### src/rtl/if_fetch_ctrl_pkg.sv
// Shared fetch-stage definitions: boot address, datapath widths, FSM states
// and a small helper for halfword-aligning redirect targets.
package if_fetch_ctrl_pkg;

  localparam int ADDR_W  = 16;
  localparam int INSTR_W = 16;

  // Boot address; if_pc resets to the same constant.
  localparam logic [ADDR_W-1:0] RAM_BEGIN = 16'h0000;

  typedef enum logic [2:0] {
    ST_BOOT  = 3'd0,
    ST_FETCH = 3'd1,
    ST_HOLD  = 3'd2,
    ST_DRAIN = 3'd3,
    ST_ERR   = 3'd4
  } fetch_state_t;

  // Instructions are halfword aligned, so bit 0 of any target is forced low.
  function automatic logic [ADDR_W-1:0] align_half(input logic [ADDR_W-1:0] a);
    return a & ~ADDR_W'(1);
  endfunction

endpackage

### src/rtl/if_fetch_ctrl_if.sv
// Bundle of the fetch controller's buses: PC control towards if_pc, the IMEM
// req/ack port, the decode valid/ready port and the EX redirect input.
interface if_fetch_ctrl_if;
  import if_fetch_ctrl_pkg::*;

  logic               pc_rst;
  logic [ADDR_W-1:0]  pc_addr;
  logic               pc_en;
  logic               branch_taken;
  logic [ADDR_W-1:0]  branch_addr;
  logic               redir_valid;
  logic [ADDR_W-1:0]  redir_addr;
  logic               imem_req;
  logic [ADDR_W-1:0]  imem_addr;
  logic               imem_ack;
  logic [INSTR_W-1:0] imem_rdata;
  logic               instr_valid;
  logic [INSTR_W-1:0] instr;
  logic [ADDR_W-1:0]  instr_pc;
  logic               id_ready;
  logic               fetch_err;

  // Fetch controller side
  modport master (
    output pc_rst, pc_en, branch_taken, branch_addr,
    output imem_req, imem_addr,
    output instr_valid, instr, instr_pc, fetch_err,
    input  pc_addr, redir_valid, redir_addr, imem_ack, imem_rdata, id_ready
  );

  // Environment side: if_pc, IMEM, decode and EX
  modport slave (
    input  pc_rst, pc_en, branch_taken, branch_addr,
    input  imem_req, imem_addr,
    input  instr_valid, instr, instr_pc, fetch_err,
    output pc_addr, redir_valid, redir_addr, imem_ack, imem_rdata, id_ready
  );

endinterface

### src/rtl/if_fetch_ctrl.sv
// Fetch-stage sequencer: steers if_pc, runs the IMEM req/ack handshake,
// presents fetched words to decode and squashes wrong-path data on redirect.
module if_fetch_ctrl
  import if_fetch_ctrl_pkg::*;
#(
  parameter int TIMEOUT = 16
) (
  input  logic              clk,
  input  logic              rst,
  if_fetch_ctrl_if.master   bus
);

  localparam int CNT_W = $clog2(TIMEOUT + 1);
  localparam logic [CNT_W-1:0] CNT_LAST = CNT_W'(TIMEOUT - 1);

  fetch_state_t       state_q, state_d;
  logic [ADDR_W-1:0]  imem_addr_q, imem_addr_d;
  logic [INSTR_W-1:0] instr_q, instr_d;
  logic [ADDR_W-1:0]  instr_pc_q, instr_pc_d;
  logic               instr_valid_q, instr_valid_d;
  logic [CNT_W-1:0]   wait_cnt_q, wait_cnt_d;
  logic               fetch_err_q, fetch_err_d;
  logic [ADDR_W-1:0]  branch_addr_q, branch_addr_d;

  logic               pc_en;
  logic               branch_taken;
  logic               imem_req;
  logic               redirect;
  logic               timed_out;
  logic [ADDR_W-1:0]  redir_target;
  logic [CNT_W-1:0]   wait_cnt_inc;

  assign bus.pc_rst       = !rst;
  assign bus.pc_en        = pc_en;
  assign bus.branch_taken = branch_taken;
  assign bus.branch_addr  = branch_addr_d;
  assign bus.imem_req     = imem_req;
  assign bus.imem_addr    = imem_addr_q;
  assign bus.instr_valid  = instr_valid_q;
  assign bus.instr        = instr_q;
  assign bus.instr_pc     = instr_pc_q;
  assign bus.fetch_err    = fetch_err_q;

  // Next-state logic plus the combinational PC-steering and IMEM request outputs.
  always_comb begin
    state_d       = state_q;
    imem_addr_d   = imem_addr_q;
    instr_d       = instr_q;
    instr_pc_d    = instr_pc_q;
    instr_valid_d = instr_valid_q;
    wait_cnt_d    = wait_cnt_q;
    fetch_err_d   = fetch_err_q;
    branch_addr_d = branch_addr_q;
    pc_en         = 1'b0;
    branch_taken  = 1'b0;
    imem_req      = 1'b0;

    redir_target  = align_half(bus.redir_addr);
    redirect      = bus.redir_valid &&
                    (state_q inside {ST_FETCH, ST_HOLD, ST_DRAIN});
    timed_out     = !bus.imem_ack && (wait_cnt_q >= CNT_LAST);
    wait_cnt_inc  = (wait_cnt_q >= CNT_LAST) ? wait_cnt_q : wait_cnt_q + CNT_W'(1);

    if (redirect) begin
      pc_en         = 1'b1;
      branch_taken  = 1'b1;
      branch_addr_d = redir_target;
      instr_valid_d = 1'b0;
    end

    case (state_q)
      ST_BOOT: begin
        state_d     = ST_FETCH;
        imem_addr_d = bus.pc_addr;
        wait_cnt_d  = '0;
      end

      ST_FETCH: begin
        imem_req = 1'b1;
        if (redirect) begin
          wait_cnt_d = '0;
          if (bus.imem_ack) begin
            state_d     = ST_FETCH;
            imem_addr_d = redir_target;
          end else begin
            state_d = ST_DRAIN;
          end
        end else if (bus.imem_ack) begin
          instr_d       = bus.imem_rdata;
          instr_pc_d    = imem_addr_q;
          instr_valid_d = 1'b1;
          state_d       = ST_HOLD;
        end else if (timed_out) begin
          fetch_err_d = 1'b1;
          state_d     = ST_ERR;
        end else begin
          wait_cnt_d = wait_cnt_inc;
        end
      end

      ST_HOLD: begin
        if (redirect) begin
          imem_addr_d = redir_target;
          wait_cnt_d  = '0;
          state_d     = ST_FETCH;
        end else if (bus.id_ready) begin
          pc_en         = 1'b1;
          instr_valid_d = 1'b0;
          imem_addr_d   = bus.pc_addr + ADDR_W'(2);
          wait_cnt_d    = '0;
          state_d       = ST_FETCH;
        end
      end

      ST_DRAIN: begin
        imem_req = 1'b1;
        if (redirect) begin
          wait_cnt_d = bus.imem_ack ? '0 : wait_cnt_inc;
        end else if (bus.imem_ack) begin
          imem_addr_d = bus.pc_addr;
          wait_cnt_d  = '0;
          state_d     = ST_FETCH;
        end else if (timed_out) begin
          fetch_err_d = 1'b1;
          state_d     = ST_ERR;
        end else begin
          wait_cnt_d = wait_cnt_inc;
        end
      end

      ST_ERR: begin
        instr_valid_d = 1'b0;
      end

      default: begin
        state_d = ST_BOOT;
      end
    endcase
  end

  // State and datapath registers with synchronous active-low reset.
  always_ff @(posedge clk) begin
    if (!rst) begin
      state_q       <= ST_BOOT;
      imem_addr_q   <= '0;
      instr_q       <= '0;
      instr_pc_q    <= '0;
      instr_valid_q <= 1'b0;
      wait_cnt_q    <= '0;
      fetch_err_q   <= 1'b0;
      branch_addr_q <= '0;
    end else begin
      state_q       <= state_d;
      imem_addr_q   <= imem_addr_d;
      instr_q       <= instr_d;
      instr_pc_q    <= instr_pc_d;
      instr_valid_q <= instr_valid_d;
      wait_cnt_q    <= wait_cnt_d;
      fetch_err_q   <= fetch_err_d;
      branch_addr_q <= branch_addr_d;
    end
  end

endmodule
### src/flat_wrapper.sv
// flat-port wrapper written by rule: the top's interface ports become plain ports
module if_fetch_ctrl_flat import if_fetch_ctrl_pkg::*;
#(
  parameter int TIMEOUT = 16
)
  (clk, rst, bus_pc_rst, bus_pc_en, bus_branch_taken, bus_branch_addr, bus_imem_req, bus_imem_addr, bus_instr_valid, bus_instr, bus_instr_pc, bus_fetch_err, bus_pc_addr, bus_redir_valid, bus_redir_addr, bus_imem_ack, bus_imem_rdata, bus_id_ready);
  if_fetch_ctrl_if bus_i ();
  input  logic clk;
  input  logic rst;
  output wire logic [$bits(bus_i.pc_rst)-1:0] bus_pc_rst;
  output wire logic [$bits(bus_i.pc_en)-1:0] bus_pc_en;
  output wire logic [$bits(bus_i.branch_taken)-1:0] bus_branch_taken;
  output wire logic [$bits(bus_i.branch_addr)-1:0] bus_branch_addr;
  output wire logic [$bits(bus_i.imem_req)-1:0] bus_imem_req;
  output wire logic [$bits(bus_i.imem_addr)-1:0] bus_imem_addr;
  output wire logic [$bits(bus_i.instr_valid)-1:0] bus_instr_valid;
  output wire logic [$bits(bus_i.instr)-1:0] bus_instr;
  output wire logic [$bits(bus_i.instr_pc)-1:0] bus_instr_pc;
  output wire logic [$bits(bus_i.fetch_err)-1:0] bus_fetch_err;
  input wire logic [$bits(bus_i.pc_addr)-1:0] bus_pc_addr;
  input wire logic [$bits(bus_i.redir_valid)-1:0] bus_redir_valid;
  input wire logic [$bits(bus_i.redir_addr)-1:0] bus_redir_addr;
  input wire logic [$bits(bus_i.imem_ack)-1:0] bus_imem_ack;
  input wire logic [$bits(bus_i.imem_rdata)-1:0] bus_imem_rdata;
  input wire logic [$bits(bus_i.id_ready)-1:0] bus_id_ready;
  assign bus_pc_rst = bus_i.pc_rst;
  assign bus_pc_en = bus_i.pc_en;
  assign bus_branch_taken = bus_i.branch_taken;
  assign bus_branch_addr = bus_i.branch_addr;
  assign bus_imem_req = bus_i.imem_req;
  assign bus_imem_addr = bus_i.imem_addr;
  assign bus_instr_valid = bus_i.instr_valid;
  assign bus_instr = bus_i.instr;
  assign bus_instr_pc = bus_i.instr_pc;
  assign bus_fetch_err = bus_i.fetch_err;
  assign bus_i.pc_addr = bus_pc_addr;
  assign bus_i.redir_valid = bus_redir_valid;
  assign bus_i.redir_addr = bus_redir_addr;
  assign bus_i.imem_ack = bus_imem_ack;
  assign bus_i.imem_rdata = bus_imem_rdata;
  assign bus_i.id_ready = bus_id_ready;
  if_fetch_ctrl #(.TIMEOUT(TIMEOUT)) u_core (.clk(clk), .rst(rst), .bus(bus_i));
endmodule
### config.mk
export PLATFORM = ihp-sg13g2
export DESIGN_NAME = if_fetch_ctrl_flat
export DESIGN_NICKNAME = d
export VERILOG_FILES = /design/src/rtl/if_fetch_ctrl_pkg.sv /design/src/rtl/if_fetch_ctrl_if.sv /design/src/rtl/if_fetch_ctrl.sv /design/src/flat_wrapper.sv
export SDC_FILE = /design/constraint.sdc
export NUM_CORES = 1
export LEC_CHECK = 0
export BUFFER_PORTS_ARGS = -buffer_cell sg13g2_buf_2
export CAP_MARGIN = 30
export CORE_MARGIN = 20
export CORE_UTILIZATION = 40
export DETAILED_ROUTE_END_ITERATION = 10
export PLACE_DENSITY = 0.72
export SETUP_SLACK_MARGIN = 0.1
export SLEW_MARGIN = 20
export SYNTH_ARGS = -nofsm -noshare
export SYNTH_HDL_FRONTEND = slang
export SYNTH_SLANG_ARGS = --single-unit
### constraint.sdc
create_clock -name clk -period 1.8 [get_ports clk]
set_input_delay 0.27 -clock clk [delete_from_list [all_inputs] [get_ports clk]]
set_output_delay 0.27 -clock clk [all_outputs]
set_load 0.05 [all_outputs]
# --- After elaboration in Yosys (flattened, before gate mapping) ---
# Cells that the tools add are included.
op_classes:
  n_addsub: 2
  mul: 0
  div: 0
  n_lt_le_gt_ge: 1
  n_eq_ne: 10
  shifts: 0
  muxes: 38
  bitwise_logic: 3
  reduce_logical: 13
ops:
  columns: ["cell", "count"]
  rows:
  - ["16-bit 2-to-1 mux", 7]
  - ["16-bit case mux with 4 select lines", 1]
  - ["5-bit 2-to-1 mux", 9]
  - ["3-bit 2-to-1 mux", 7]
  - ["5-bit case mux with 4 select lines", 1]
  - ["16-bit by 2-bit adder with 16-bit output (second input constant)", 1]
  - ["3-bit case mux with 5 select lines", 1]
  - ["1-bit 2-to-1 mux", 10]
  - ["3-bit AND reduction", 3]
  - ["3-bit by 2-bit equality test with 1-bit output (second input constant)", 2]
  - ["2-bit != test (second input constant)", 3]
  - ["3-bit by 2-bit != test with 1-bit output (second input constant)", 2]
  - ["6-bit AND reduction", 1]
  - ["5-bit by 1-bit adder with 5-bit output (second input constant)", 1]
  - ["5-bit by 4-bit >= comparator with 1-bit output (second input constant)", 1]
  - ["4-bit AND reduction", 1]
  - ["4-bit nonzero test", 1]
  - ["3-bit by 1-bit equality test with 1-bit output (second input constant)", 1]
  - ["3-bit equality test (second input constant)", 1]
  - ["3-bit zero test", 1]
  - ["1-bit inverter", 3]
  - ["1-bit case mux with 3 select lines", 1]
  - ["3-bit nonzero test", 1]
  - ["1-bit logical AND", 2]
  - ["4 further kinds", 5]
totals:
  ff_bits: 74
  latchBits: 0
  ramBits: 0
  romBits: 0
  input_bits: 53
  out_inout_bits: 70
  wordCells: 75
  memories: 0

# --- Depth between registers and ports, before layout ---
# Gate-level depths: netlist of the first run.
logic_depth:
  ltp_word: 7
  mapped_depth: 9

# --- Least setup slack after synthesis of the first run ---
# Ideal clock, no wire load.
synth_timing:
  path_kind: "register to register"
  start: "register u_core.state_q[0]"
  end: "register u_core.instr_q[0], in the netlist u_core.bus.instr[0]"
  t_arrival_ps: 1295
  t_required_ps: 1683
  setup_slack_ps: 388
  stages_incl_launch_ff: 9
  path_buffers: 4
  synth_period_minus_slack_ps: 1412
  path_cell_list: "dfrbpq_1 -> buf_8 -> nor2b_1 -> nand3_1 -> buf_2 -> buf_8 -> buf_8 -> mux2_1 -> and2_1"
synth_between:
  elab_chain_cells: 5
  elab_cells_between_ends: 7
synth_rtl:
  columns: ["item", "line_no", "source"]
  rows:
  - ["from (decl)", "if_fetch_ctrl.sv:16", "fetch_state_t state_q, state_d;"]
  - ["from (signal assigned)", "if_fetch_ctrl.sv:153", "state_q <= state_d;"]
  - ["3-bit by 1-bit equality test with 1-bit output or 3-bit by 2-bit equality test with 1-bit output (tied branches)", "if_fetch_ctrl.sv:60, if_fetch_ctrl.sv:71", null]
  - ["3-bit nonzero test", "if_fetch_ctrl.sv:60", "(state_q inside {ST_FETCH, ST_HOLD, ST_DRAIN});"]
  - ["1-bit logical AND", "if_fetch_ctrl.sv:59", "redirect = bus.redir_valid &&"]
  - ["1-bit inverter (no source line)", null, null]
  - ["3-bit AND reduction (no source line) *", null, null]
  - ["to (signal assigned)", "if_fetch_ctrl.sv:155", "instr_q <= instr_d;"]
  - ["to (decl)", "if_fetch_ctrl.sv:18", "logic [INSTR_W-1:0] instr_q, instr_d;"]
# Every way passes the cells marked *; elsewhere a longest branch is shown, timed or not.
# A chain may end at the register's enable or synchronous reset.

# --- Worst setup path in the final report of the first run ---
layout_timing:
  start: "register u_core.state_q[1]"
  end: "output bus_branch_addr[10]"
layout_between:
  elab_chain_cells: 4
  elab_cells_between_ends: 6
layout_rtl:
  columns: ["item", "line_no", "source"]
  rows:
  - ["3-bit by 1-bit equality test with 1-bit output or 3-bit by 2-bit equality test with 1-bit output (tied branches)", "if_fetch_ctrl.sv:60", null]
  - ["3-bit nonzero test *", "if_fetch_ctrl.sv:60", null]
  - ["1-bit logical AND *", "if_fetch_ctrl.sv:59", null]
  - ["16-bit 2-to-1 mux *", "if_fetch_ctrl.sv:64", "if (redirect) begin"]
  - ["to (decl)", "flat_wrapper.sv:13", "output wire logic [$bits(bus_i.branch_addr)-1:0] bus_branch_addr;"]
# Marks and branches as above.

==> results.json, run 1 <==
{
  "area_growth_pct": 24.86,
  "crit_chain": "nor2_2, nand2b_2, buf_2, mux2_1, buf_2",
  "hp-class": "input port to flop",
  "core_mm2": 0.01816,
  "post_drt_wl_per_cell_um": 25.74,
  "drv_cap": 0,
  "final_nets": 708,
  "path_clk_slew_ns": 0.03,
  "track_usage": 0.07298,
  "dieHeight_um": 177.8,
  "r2r_end": "u_core.bus.imem_addr[4]",
  "end_kind": "primary output",
  "antenna_found_initial": 0,
  "drt-initial-drc-count": 162,
  "synthFlopType": "dfrbpq_1",
  "violations": "fanout limit",
  "p_per_area_mw_per_mm2": 429.9,
  "r2r-start": "u_core.state_q[1]",
  "slew_violations": 0,
  "syn_avg_cell_area_um2": 17.43,
  "period_share": 0.8836,
  "worst_slew_pin_slew_ns": 0.4048,
  "routed_via_density": 5.423,
  "n_antenna_cell": 0,
  "switchingPower_uw": 860.9,
  "worst-path-max-fanout": 7,
  "vias": 3574,
  "gp_congestion": 0.5402,
  "seq_area_frac_synth": 0.4771,
  "max_slew_margin": 0.8386,
  "drc": 0,
  "cpPeakStageDelay_ns": 0.26,
  "clk_latency_ns": 0.33,
  "yosysTopAreaCell": "dfrbpq_1",
  "tritoncts": "built",
  "final_core_utilization": 0.5224,
  "cp_common_cell": "buf_2",
  "yosys.area.top_type_share": 0.4771,
  "clkPwrFrac": 0.277,
  "hold_buffers": 0,
  "grt_overflow": 0,
  "rsz0062_at_grt": "no",
  "fin_skew_ns": 0.004008,
  "start_util": 0.4184,
  "status": "finished, violations left",
  "h-tree-depth": 4,
  "dieArea_mm2": 0.03162,
  "start_kind": "flop",
  "cts_root_buffer": "buf_4",
  "portBuffers": 121,
  "hold_path_end": "u_core.bus.imem_addr[0]",
  "max_freq_mhz": 628.7,
  "clock_sinks": 74,
  "cp.arrival_ns": 1.32,
  "ctsLongestPathBuffers": 2,
  "firstDrtPassIters": 4,
  "fillers": 1061,
  "finalHoldViolCount": 0,
  "setup_viol": 0,
  "cts_made_buffers": 17,
  "grt_max_degree": 17,
  "ys_ff_latch": 74,
  "wirelength_um": 16960,
  "die_w_um": 177.8,
  "hold_depth": 3,
  "hpwl_um": 13740,
  "yosys-top-cells-area": "dfrbpq_1, mux2_1, and2_1",
  "grt_pass1_wl_um": 25590,
  "syn-cell-area_mm2": 0.007599,
  "min_period_ns": 1.590,
  "p_sw_frac": 0.2111,
  "syn_inst": 436,
  "rr_worst_depth": 7,
  "r2r_slack_ns": 0.26,
  "postCtsSetupRepairBufs": 0,
  "n_tap_cell": 0,
  "drv_fanout": 1,
  "synthDistinctLibCells": 34,
  "num_io_pins": 123,
  "ir_worst_vdd_mv": 8.054,
  "drtAntennaViolNets": 0,
  "yosys_warnings": 1,
  "path_class": "flop to primary output",
  "power_frac_comb": 0.146,
  "power.leakage_nw": 589.4,
  "internal-power_mw": 3.217,
  "fin_tns_setup_ns": 0,
  "slowest_stage": "dfrbpq_1",
  "cp_data_required_time_ns": 1.53,
  "layout-drive-gt1-share": 0.2276,
  "hold_start": "bus_pc_addr[0]",
  "fp-row-count": 35,
  "p_seq_frac": 0.576,
  "grt_pass1_vias": 3791
}
per-layer routing:
layer   up-vias  track usage  routed length [µm]
Metal5        -            0                   0
Metal4        0     0.002887                 517
Metal3       75       0.1227                7906
Metal2     1574       0.1721                8541
Metal1     1925            -                   -
power by group through the flow:
stage	combinational, mW	clock [mW]	sequential (mW)
global route	0.644	1.23	2.36
finish	0.596	1.13	2.35
floorplan	0.345	0	2.46
detailed placement	0.590	0	2.37
CTS	0.595	1.16	2.35
global placement	0.582	0	2.37
registers in the layout, summed over array words and instances (netlist names):
name	cells
u_core.state_q	3
u_core.bus.instr	16
u_core.bus.fetch_err	1
u_core.branch_addr_q	16
u_core.wait_cnt_q	5
u_core.bus.instr_pc	16
u_core.bus.instr_valid	1
u_core.bus.imem_addr	16
cell type report:
| class | count | area, µm² | area share |
|---|---|---|---|
| Sequential cell | 74 | 3625 | 0.3821 |
| Clock buffer | 17 | 391.9 | 0.04131 |
| Inverter | 22 | 119.8 | 0.01262 |
| Multi-Input combinational cell | 304 | 3373 | 0.3555 |
| Clock inverter | 6 | 32.66 | 0.003442 |
| Timing Repair Buffer | 162 | 1408 | 0.1484 |
| Tie cell | 74 | 537.1 | 0.05661 |
cells by family after synthesis:
logic type / Yosys count / share of synthesized area
XOR/XNOR: 13 / 0.02484
buffers and inverters: 57 / 0.07928
multiplexers: 47 / 0.1122
flip-flops: 74 / 0.4771
other: 1 / 0.0009552
AND/OR/NAND/NOR: 152 / 0.1791
AO/OA/AOI/OAI: 92 / 0.1265
layout by cell type, fill, tap and decap left out, types with 3 or more instances in the layout:
cell        n
a21o_1      8
a21oi_1    24
a221oi_1   10
a22oi_1    18
and2_1     51
buf_1      37
buf_2     124
buf_8      16
dfrbpq_1   74
inv_1      28
mux2_1     47
nand2_1    16
nand2b_1    7
nand3_1     8
nand3b_1    3
nand4_1     5
nor2_1     27
nor2b_1    11
nor3_1     10
nor4_1      3
o21ai_1    30
tiehi      74
xnor2_1     7
xor2_1      6
critical path: cells and delay by family, from the launching register on:
family | cells | cell delay (ns)
buffers and inverters | 2 | 0.31
DFF | 1 | 0.26
muxes | 1 | 0.17
and+or+nand+nor | 2 | 0.24
per-stage QoR:
step                      power [mW]  cell area (µm²)  hold slack, ns  worst slack, ns  instances
after floorplan                2.802             8129          0.2867           0.3878        509
after global placement         2.954             9043          0.2941           0.2397        636
after detailed placement       2.965             9043          0.2960           0.1716        636
after CTS                      4.111             9477          0.1383           0.1163        659
after global routing           4.225             9488          0.1230           0.1216        659
final                          4.078             9488          0.1458           0.2095        659
what timing repair did:
action	in CTS	in global routing
resized for setup	3	3
pin swaps	0	0
setup endpoints to repair	12	15
Yosys cell counts (3+ instances only):
cell type  instances
buf_2              7
inv_1             22
nor4_1             3
nand3b_1           3
and2_1            51
buf_4              8
buf_1             13
mux2_1            47
a21o_1             8
nand2_1           16
nor2b_1           11
nor3_1            10
xnor2_1            7
nand4_1            5
buf_8              5
nor2_1            28
nand2b_1           8
a21oi_1           24
nand3_1            8
o21ai_1           30
a22oi_1           18
a221oi_1          10
dfrbpq_1          74
xor2_1             6
worst max path at each step:
stage,from,to,depth (start not counted)
after floorplan,u_core.state_q[0],u_core.bus.instr[0],8
after global placement,bus_redir_valid,u_core.bus.imem_addr[2],8
after detailed placement,bus_redir_valid,u_core.bus.imem_addr[4],8
after CTS,u_core.state_q[1],bus_branch_addr[5],5
after global routing,u_core.state_q[1],bus_branch_addr[10],5
final,u_core.state_q[1],bus_branch_addr[10],5
Note: power is estimated with default switching activity, not from simulation.
==> run 2: changes to the inputs <==
--- a/config.mk
+++ b/config.mk
@@ -5,12 +5,13 @@
 export SDC_FILE = /design/constraint.sdc
 export NUM_CORES = 1
 export LEC_CHECK = 0
+export ABC_AREA = 1
 export BUFFER_PORTS_ARGS = -buffer_cell sg13g2_buf_2
 export CAP_MARGIN = 30
 export CORE_MARGIN = 20
 export CORE_UTILIZATION = 40
 export DETAILED_ROUTE_END_ITERATION = 10
-export PLACE_DENSITY = 0.72
+export PLACE_DENSITY = 0.74
 export SETUP_SLACK_MARGIN = 0.1
 export SLEW_MARGIN = 20
 export SYNTH_ARGS = -nofsm -noshare
==> run 2 against run 1 <==
Compared with the run above: the run still ends with fanout limit unresolved; cell area is 3.4% lower; worst hold slack got worse by 0.047 ns; first-iteration DRC count up 20%; largest cell class unchanged; critical path type unchanged; clock power about the same; clock skew rose by 0.00097 ns; wire length fell by 0.60%; sequential power is 3% higher; largest power group unchanged.
==> results.json, run 2 <==
{
  "die_w_um": 171.0,
  "cts_root_buffer": "buf_4",
  "cts_made_buffers": 17,
  "final_common_cell": "buf_2",
  "dieHeight_um": 171.0,
  "max_freq_mhz": 629.7,
  "worst-path-max-fanout": 8,
  "ir_worst_vdd_mv": 5.822,
  "power.leakage_nw": 492.7,
  "setup_viol": 0,
  "status": "finished, violations left",
  "start_kind": "flop",
  "syn-cell-area_mm2": 0.006864,
  "dieArea_mm2": 0.02924,
  "ys_ff_latch": 74,
  "critical-path-top-delay-family": "buffers and inverters",
  "h-tree-depth": 4,
  "r2r_end": "u_core.bus.imem_addr[15]",
  "final_core_utilization": 0.5627,
  "wirelength_um": 16860,
  "drtAntennaViolNets": 0,
  "worst_slew_pin_slew_ns": 0.2481,
  "crit_end": "bus_branch_addr[5]",
  "rsz0062_at_grt": "yes",
  "drt-initial-drc-count": 195,
  "fin_skew_ns": 0.004977,
  "r2r_slack_ns": 0.27,
  "fin_tns_setup_ns": 0,
  "p_per_area_mw_per_mm2": 469.0,
  "grt_max_degree": 17,
  "n_antenna_cell": 0,
  "final_nets": 737,
  "fp-row-count": 33,
  "fillers": 930,
  "seq_area_frac_synth": 0.5282,
  "n_tap_cell": 0,
  "track_usage": 0.07754,
  "hold_buffers": 0,
  "gp_congestion": 0.5171,
  "fin_area_mm2": 0.009165,
  "cp.depth": 8,
  "grt_overflow": 0,
  "setup.worst_path.start": "u_core.state_q[0]",
  "cpPeakStageDelay_ns": 0.21,
  "cp_data_required_time_ns": 1.53,
  "route.metal3.wl_um": 7255,
  "yosys.area.top_type_share": 0.5282,
  "tritoncts": "built",
  "netlist_top_cells_count": "dfrbpq_1, inv_1, a21oi_1, nand2_1, o21ai_1",
  "clk_latency_ns": 0.33,
  "area_growth_pct": 33.52,
  "rr_worst_depth": 12,
  "drv_cap": 0,
  "yosys-top-cells-area": "dfrbpq_1, a21oi_1, nand2_1",
  "start_util": 0.4215,
  "synth_most_common_cell": "dfrbpq_1",
  "final_cell_mix": "buf_2, tiehi, inv_1, dfrbpq_1, a21oi_1",
  "syn_avg_cell_area_um2": 15.12,
  "hp-class": "input port to flop",
  "path_buf_inv": 4,
  "portBuffers": 121,
  "syn_inst": 454,
  "yosys_warnings": 1,
  "r2r-start": "u_core.state_q[0]",
  "slew_violations": 0,
  "cp.arrival_ns": 1.32,
  "hpwl_um": 13540,
  "min_period_ns": 1.588,
  "max_slew_margin": 0.9011,
  "routed_via_density": 5.440,
  "grt_pass1_wl_um": 25060,
  "period_share": 0.8823,
  "core_mm2": 0.01629,
  "drv_fanout": 1,
  "antenna_found_initial": 0,
  "drc": 0,
  "slowest_stage": "dfrbpq_2",
  "num_io_pins": 123,
  "dr_wl_metal4_um": 527,
  "path_class": "flop to primary output",
  "end_kind": "primary output",
  "crit_chain": "inv_1, a21oi_1, nand2_2, buf_2, buf_2, nand2_1, nand2_1, buf_4",
  "violations": "fanout limit",
  "grt_pass1_vias": 3820,
  "path_clk_slew_ns": 0.03,
  "finalHoldViolCount": 0,
  "yosysTopAreaCell": "dfrbpq_1",
  "vias": 3743,
  "postCtsSetupRepairBufs": 0,
  "clock_sinks": 74,
  "layout-drive-gt1-share": 0.2515,
  "firstDrtPassIters": 4,
  "synthDistinctLibCells": 24,
  "synthFlopType": "dfrbpq_1",
  "dpl_cell_area_mm2": 0.008620,
  "ctsLongestPathBuffers": 2,
  "post_drt_wl_per_cell_um": 24.51,
  "drt-metal2-wl_um": 9074
}
[run 2: final cells by class]
type,instances,area (µm²),share of cell area
clock inverters,6,32.66,0.003564
tie cells,74,537.1,0.05860
repair buffers,164,1533,0.1673
inverters,68,372.0,0.04059
multi-input cells,285,2671,0.2914
clock buffers,17,391.9,0.04276
flip-flops and latches,74,3627,0.3958
[run 2: per-layer routing]
| layer | up-vias | GRT usage | share of wire |
|---|---|---|---|
| Metal1 | 1971 | - | - |
| Metal2 | 1671 | 0.2010 | 0.54 |
| Metal3 | 99 | 0.1186 | 0.43 |
| Metal4 | 2 | 0 | 0.031 |
| Metal5 | - | 0 | 0.00036 |
[run 2: worst min-delay path, delay by kind of cell]
| kind | cells | cell delay (ns) |
|---|---|---|
| AO/OA/AOI/OAI | 1 | 0.04 |
| buffers and inverters | 2 | 0.09 |
[run 2: what timing repair did]
action / in CTS / in global routing
resized for setup: 7 / 23
cloned: 0 / 0
endpoints found under the setup margin: 22 / 53
[run 2: worst min-delay path by stage]
stage | depth (start not counted) | from | to
after floorplan | 2 | u_core.branch_addr_q[0] | u_core.branch_addr_q[0]
after global placement | 2 | u_core.branch_addr_q[0] | u_core.branch_addr_q[0]
after detailed placement | 2 | u_core.branch_addr_q[0] | u_core.branch_addr_q[0]
after CTS | 3 | bus_imem_rdata[7] | u_core.bus.instr[7]
after global routing | 3 | bus_imem_rdata[0] | u_core.bus.instr[0]
final | 3 | bus_imem_rdata[7] | u_core.bus.instr[7]
[run 2: logic make-up after synthesis]
group           after synthesis  share of synthesized area
flops                        74                     0.5282
simple gates                138                     0.1660
compound gates              147                     0.2178
other cells                   1                   0.001057
buf+inv                      94                    0.08697
[run 2: stage by stage]
stage / instances / hold WS, ns / power (mW) / setup WS [ns]
3_3_place_gp: 665 / 0.2676 / 3.143 / 0.1250
4_1_cts: 688 / 0.08385 / 4.308 / 0.08842
5_1_grt: 688 / 0.06911 / 4.455 / 0.09885
6_report: 688 / 0.09858 / 4.298 / 0.2119
2_1_floorplan: 527 / 0.2589 / 2.903 / 0.1521
3_5_place_dp: 665 / 0.2727 / 3.159 / 0.04507
[run 2: where the power goes]
part	internal (mW)	total, mW	switching, mW
clock network	0.679	1.13	0.455
registers	2.37	2.42	0.0444
logic	0.229	0.744	0.515
total	3.28	4.30	1.01
==> run 3: changes to the inputs <==
--- a/config.mk
+++ b/config.mk
@@ -9,9 +9,10 @@
 export BUFFER_PORTS_ARGS = -buffer_cell sg13g2_buf_2
 export CAP_MARGIN = 30
 export CORE_MARGIN = 20
-export CORE_UTILIZATION = 40
+export CORE_UTILIZATION = 30
 export DETAILED_ROUTE_END_ITERATION = 10
-export PLACE_DENSITY = 0.74
+export MAX_ROUTING_LAYER = Metal4
+export PLACE_DENSITY = 0.6
 export SETUP_SLACK_MARGIN = 0.1
 export SLEW_MARGIN = 20
 export SYNTH_ARGS = -nofsm -noshare
==> run 3 against run 2 <==
Compared with the run above: the run still ends with fanout limit unresolved; critical path depth did not move; combinational power fell by 3%; clock skew rose by 0.00058 ns; flip-flop and latch count did not move; die area rose by 25%; register-to-register slack improved by 0.04 ns; wire length rose by 1.5%; critical endpoint is now bus_branch_addr[12]; largest power group unchanged.
==> results.json, run 3 (synthesis results as in run 2) <==
{
  "slew_violations": 0,
  "clk_latency_ns": 0.29,
  "finalPower_mw": 5.055,
  "rr_worst_depth": 11,
  "path_buf_inv": 4,
  "die_w_um": 191.3,
  "cpPeakStageDelay_ns": 0.24,
  "fin_ws_ns": 0.2121,
  "r2r-start": "u_core.state_q[0]",
  "r2r_slack_ns": 0.31,
  "routed_via_density": 5.293,
  "cts_made_buffers": 17,
  "dpl_worst_slack_ns": 0.1044,
  "worst-path-max-fanout": 6,
  "violations": "fanout limit",
  "portBuffers": 121,
  "grt_pass1_vias": 3860,
  "slowest_stage": "dfrbpq_1",
  "start_util": 0.3089,
  "setup_viol": 0,
  "hold_start": "bus_imem_rdata[2]",
  "ctsLongestPathBuffers": 2,
  "hold_path_end": "u_core.bus.instr[2]",
  "dp_cells": 671,
  "period_share": 0.8822,
  "drt-initial-drc-count": 148,
  "end_kind": "primary output",
  "fin_tns_setup_ns": 0,
  "post_drt_wl_per_cell_um": 24.66,
  "grt_pass1_wl_um": 25650,
  "n_antenna_cell": 0,
  "core_mm2": 0.02222,
  "r2r_end": "u_core.bus.instr_pc[11]",
  "clock_sinks": 74,
  "crit_chain": "inv_2, a21oi_1, nand2_1, inv_1, buf_2, nand2_1, nand2_1, buf_4",
  "cp_common_cell": "nand2_1",
  "grt_max_degree": 17,
  "finalHoldViolCount": 0,
  "track_usage": 0.08796,
  "max_slew_margin": 0.8824,
  "cts_root_buffer": "buf_8",
  "final_cell_mix": "buf_2, dfrbpq_1, tiehi, inv_1, a21oi_1",
  "cp_data_required_time_ns": 1.53,
  "start_kind": "flop",
  "wirelength_um": 17110,
  "p_per_area_mw_per_mm2": 533.3,
  "gp_congestion": 0.6506,
  "layout-drive-gt1-share": 0.2406,
  "power.leakage_nw": 843.4,
  "path_clk_slew_ns": 0.03,
  "n_tap_cell": 0,
  "h-tree-depth": 4,
  "drv_fanout": 1,
  "firstDrtPassIters": 4,
  "critical-path-top-delay-family": "buffers and inverters",
  "antenna_found_initial": 0,
  "fp-row-count": 39,
  "hold_depth": 3,
  "dieArea_mm2": 0.03658,
  "rsz0062_at_grt": "no",
  "min_period_ns": 1.588,
  "path_class": "flop to primary output",
  "fin_skew_ns": 0.005560,
  "ir_worst_vdd_mv": 8.925,
  "tritoncts": "built",
  "hpwl_um": 14070,
  "dieHeight_um": 191.3,
  "drc": 0,
  "area_growth_pct": 38.12,
  "drtAntennaViolNets": 0,
  "final_common_cell": "buf_2",
  "instances_no_fill": 694,
  "worst_slew_pin_slew_ns": 0.2949,
  "status": "finished, violations left",
  "grt_overflow": 0,
  "final_nets": 743,
  "hp-class": "input port to flop",
  "cp.arrival_ns": 1.32,
  "vias": 3673,
  "num_io_pins": 123,
  "max_freq_mhz": 629.8,
  "drv_cap": 0
}
==> run 3: cell types whose count changed in the layout (fill, tap and decap cells not counted), sizes merged <==
cell | previous run | this run
buf | 181 | 187
==> run 3: power by group <==
| part | switching (mW) | internal (mW) |
|---|---|---|
| sequential | 0.0434 | 2.38 |
| clock | 0.571 | 1.34 |
| combinational | 0.508 | 0.217 |
| total | 1.12 | 3.93 |
==> run 3: routing by layer <==
layer	global-route usage	vias up	routed length, µm
Metal1	-	1985	-
Metal2	0.1544	1618	9037
Metal3	0.1045	70	7775
Metal4	0	0	300
Metal5	-	-	0
==> run 3: area by class of cell <==
class                   count  area, µm²
clock buffers              17      749.3
fillers                  1414      12740
flip-flops and latches     74       3625
multi-input cells         285       2656
clock inverters             6      32.66
inverters                  68      372.0
repair buffers            170       1508
tie cells                  74      537.1
==> run 3: worst register-to-register path, delay by kind of cell, from the launching register on <==
family / cells / stage delay (ns)
flops: 1 / 0.24
simple gates: 4 / 0.44
buf+inv: 5 / 0.53
compound gates: 2 / 0.16
==> run 3: worst max-delay path by stage <==
stage	startpoint	endpoint	slack (ns)	depth (start not counted)
5_1_grt	u_core.state_q[0]	bus_branch_addr[11]	0.08	8
3_5_place_dp	bus_pc_addr[1]	u_core.bus.imem_addr[14]	0.10	12
2_1_floorplan	u_core.state_q[0]	u_core.bus.instr[15]	0.15	10
4_1_cts	u_core.state_q[0]	bus_branch_addr[10]	0.11	8
6_report	u_core.state_q[0]	bus_branch_addr[12]	0.21	8
3_3_place_gp	bus_pc_addr[1]	u_core.bus.imem_addr[15]	0.16	14
==> run 3: timing repair <==
action	4_1_cts	5_1_grt
setup endpoints to repair	2	55
setup buffers	0	0
gates resized for setup	1	16
hold buffers	0	0
==> run 3: per-stage QoR <==
step | cell area (µm²) | util | hold WS [ns]
after global placement | 8649 | 0.3893 | 0.2693
after CTS | 9433 | 0.4245 | 0.1132
final | 9480 | 0.4267 | 0.1361
after global routing | 9480 | 0.4267 | 0.1105
after floorplan | 7394 | - | 0.2589
after detailed placement | 8649 | 0.3893 | 0.2764
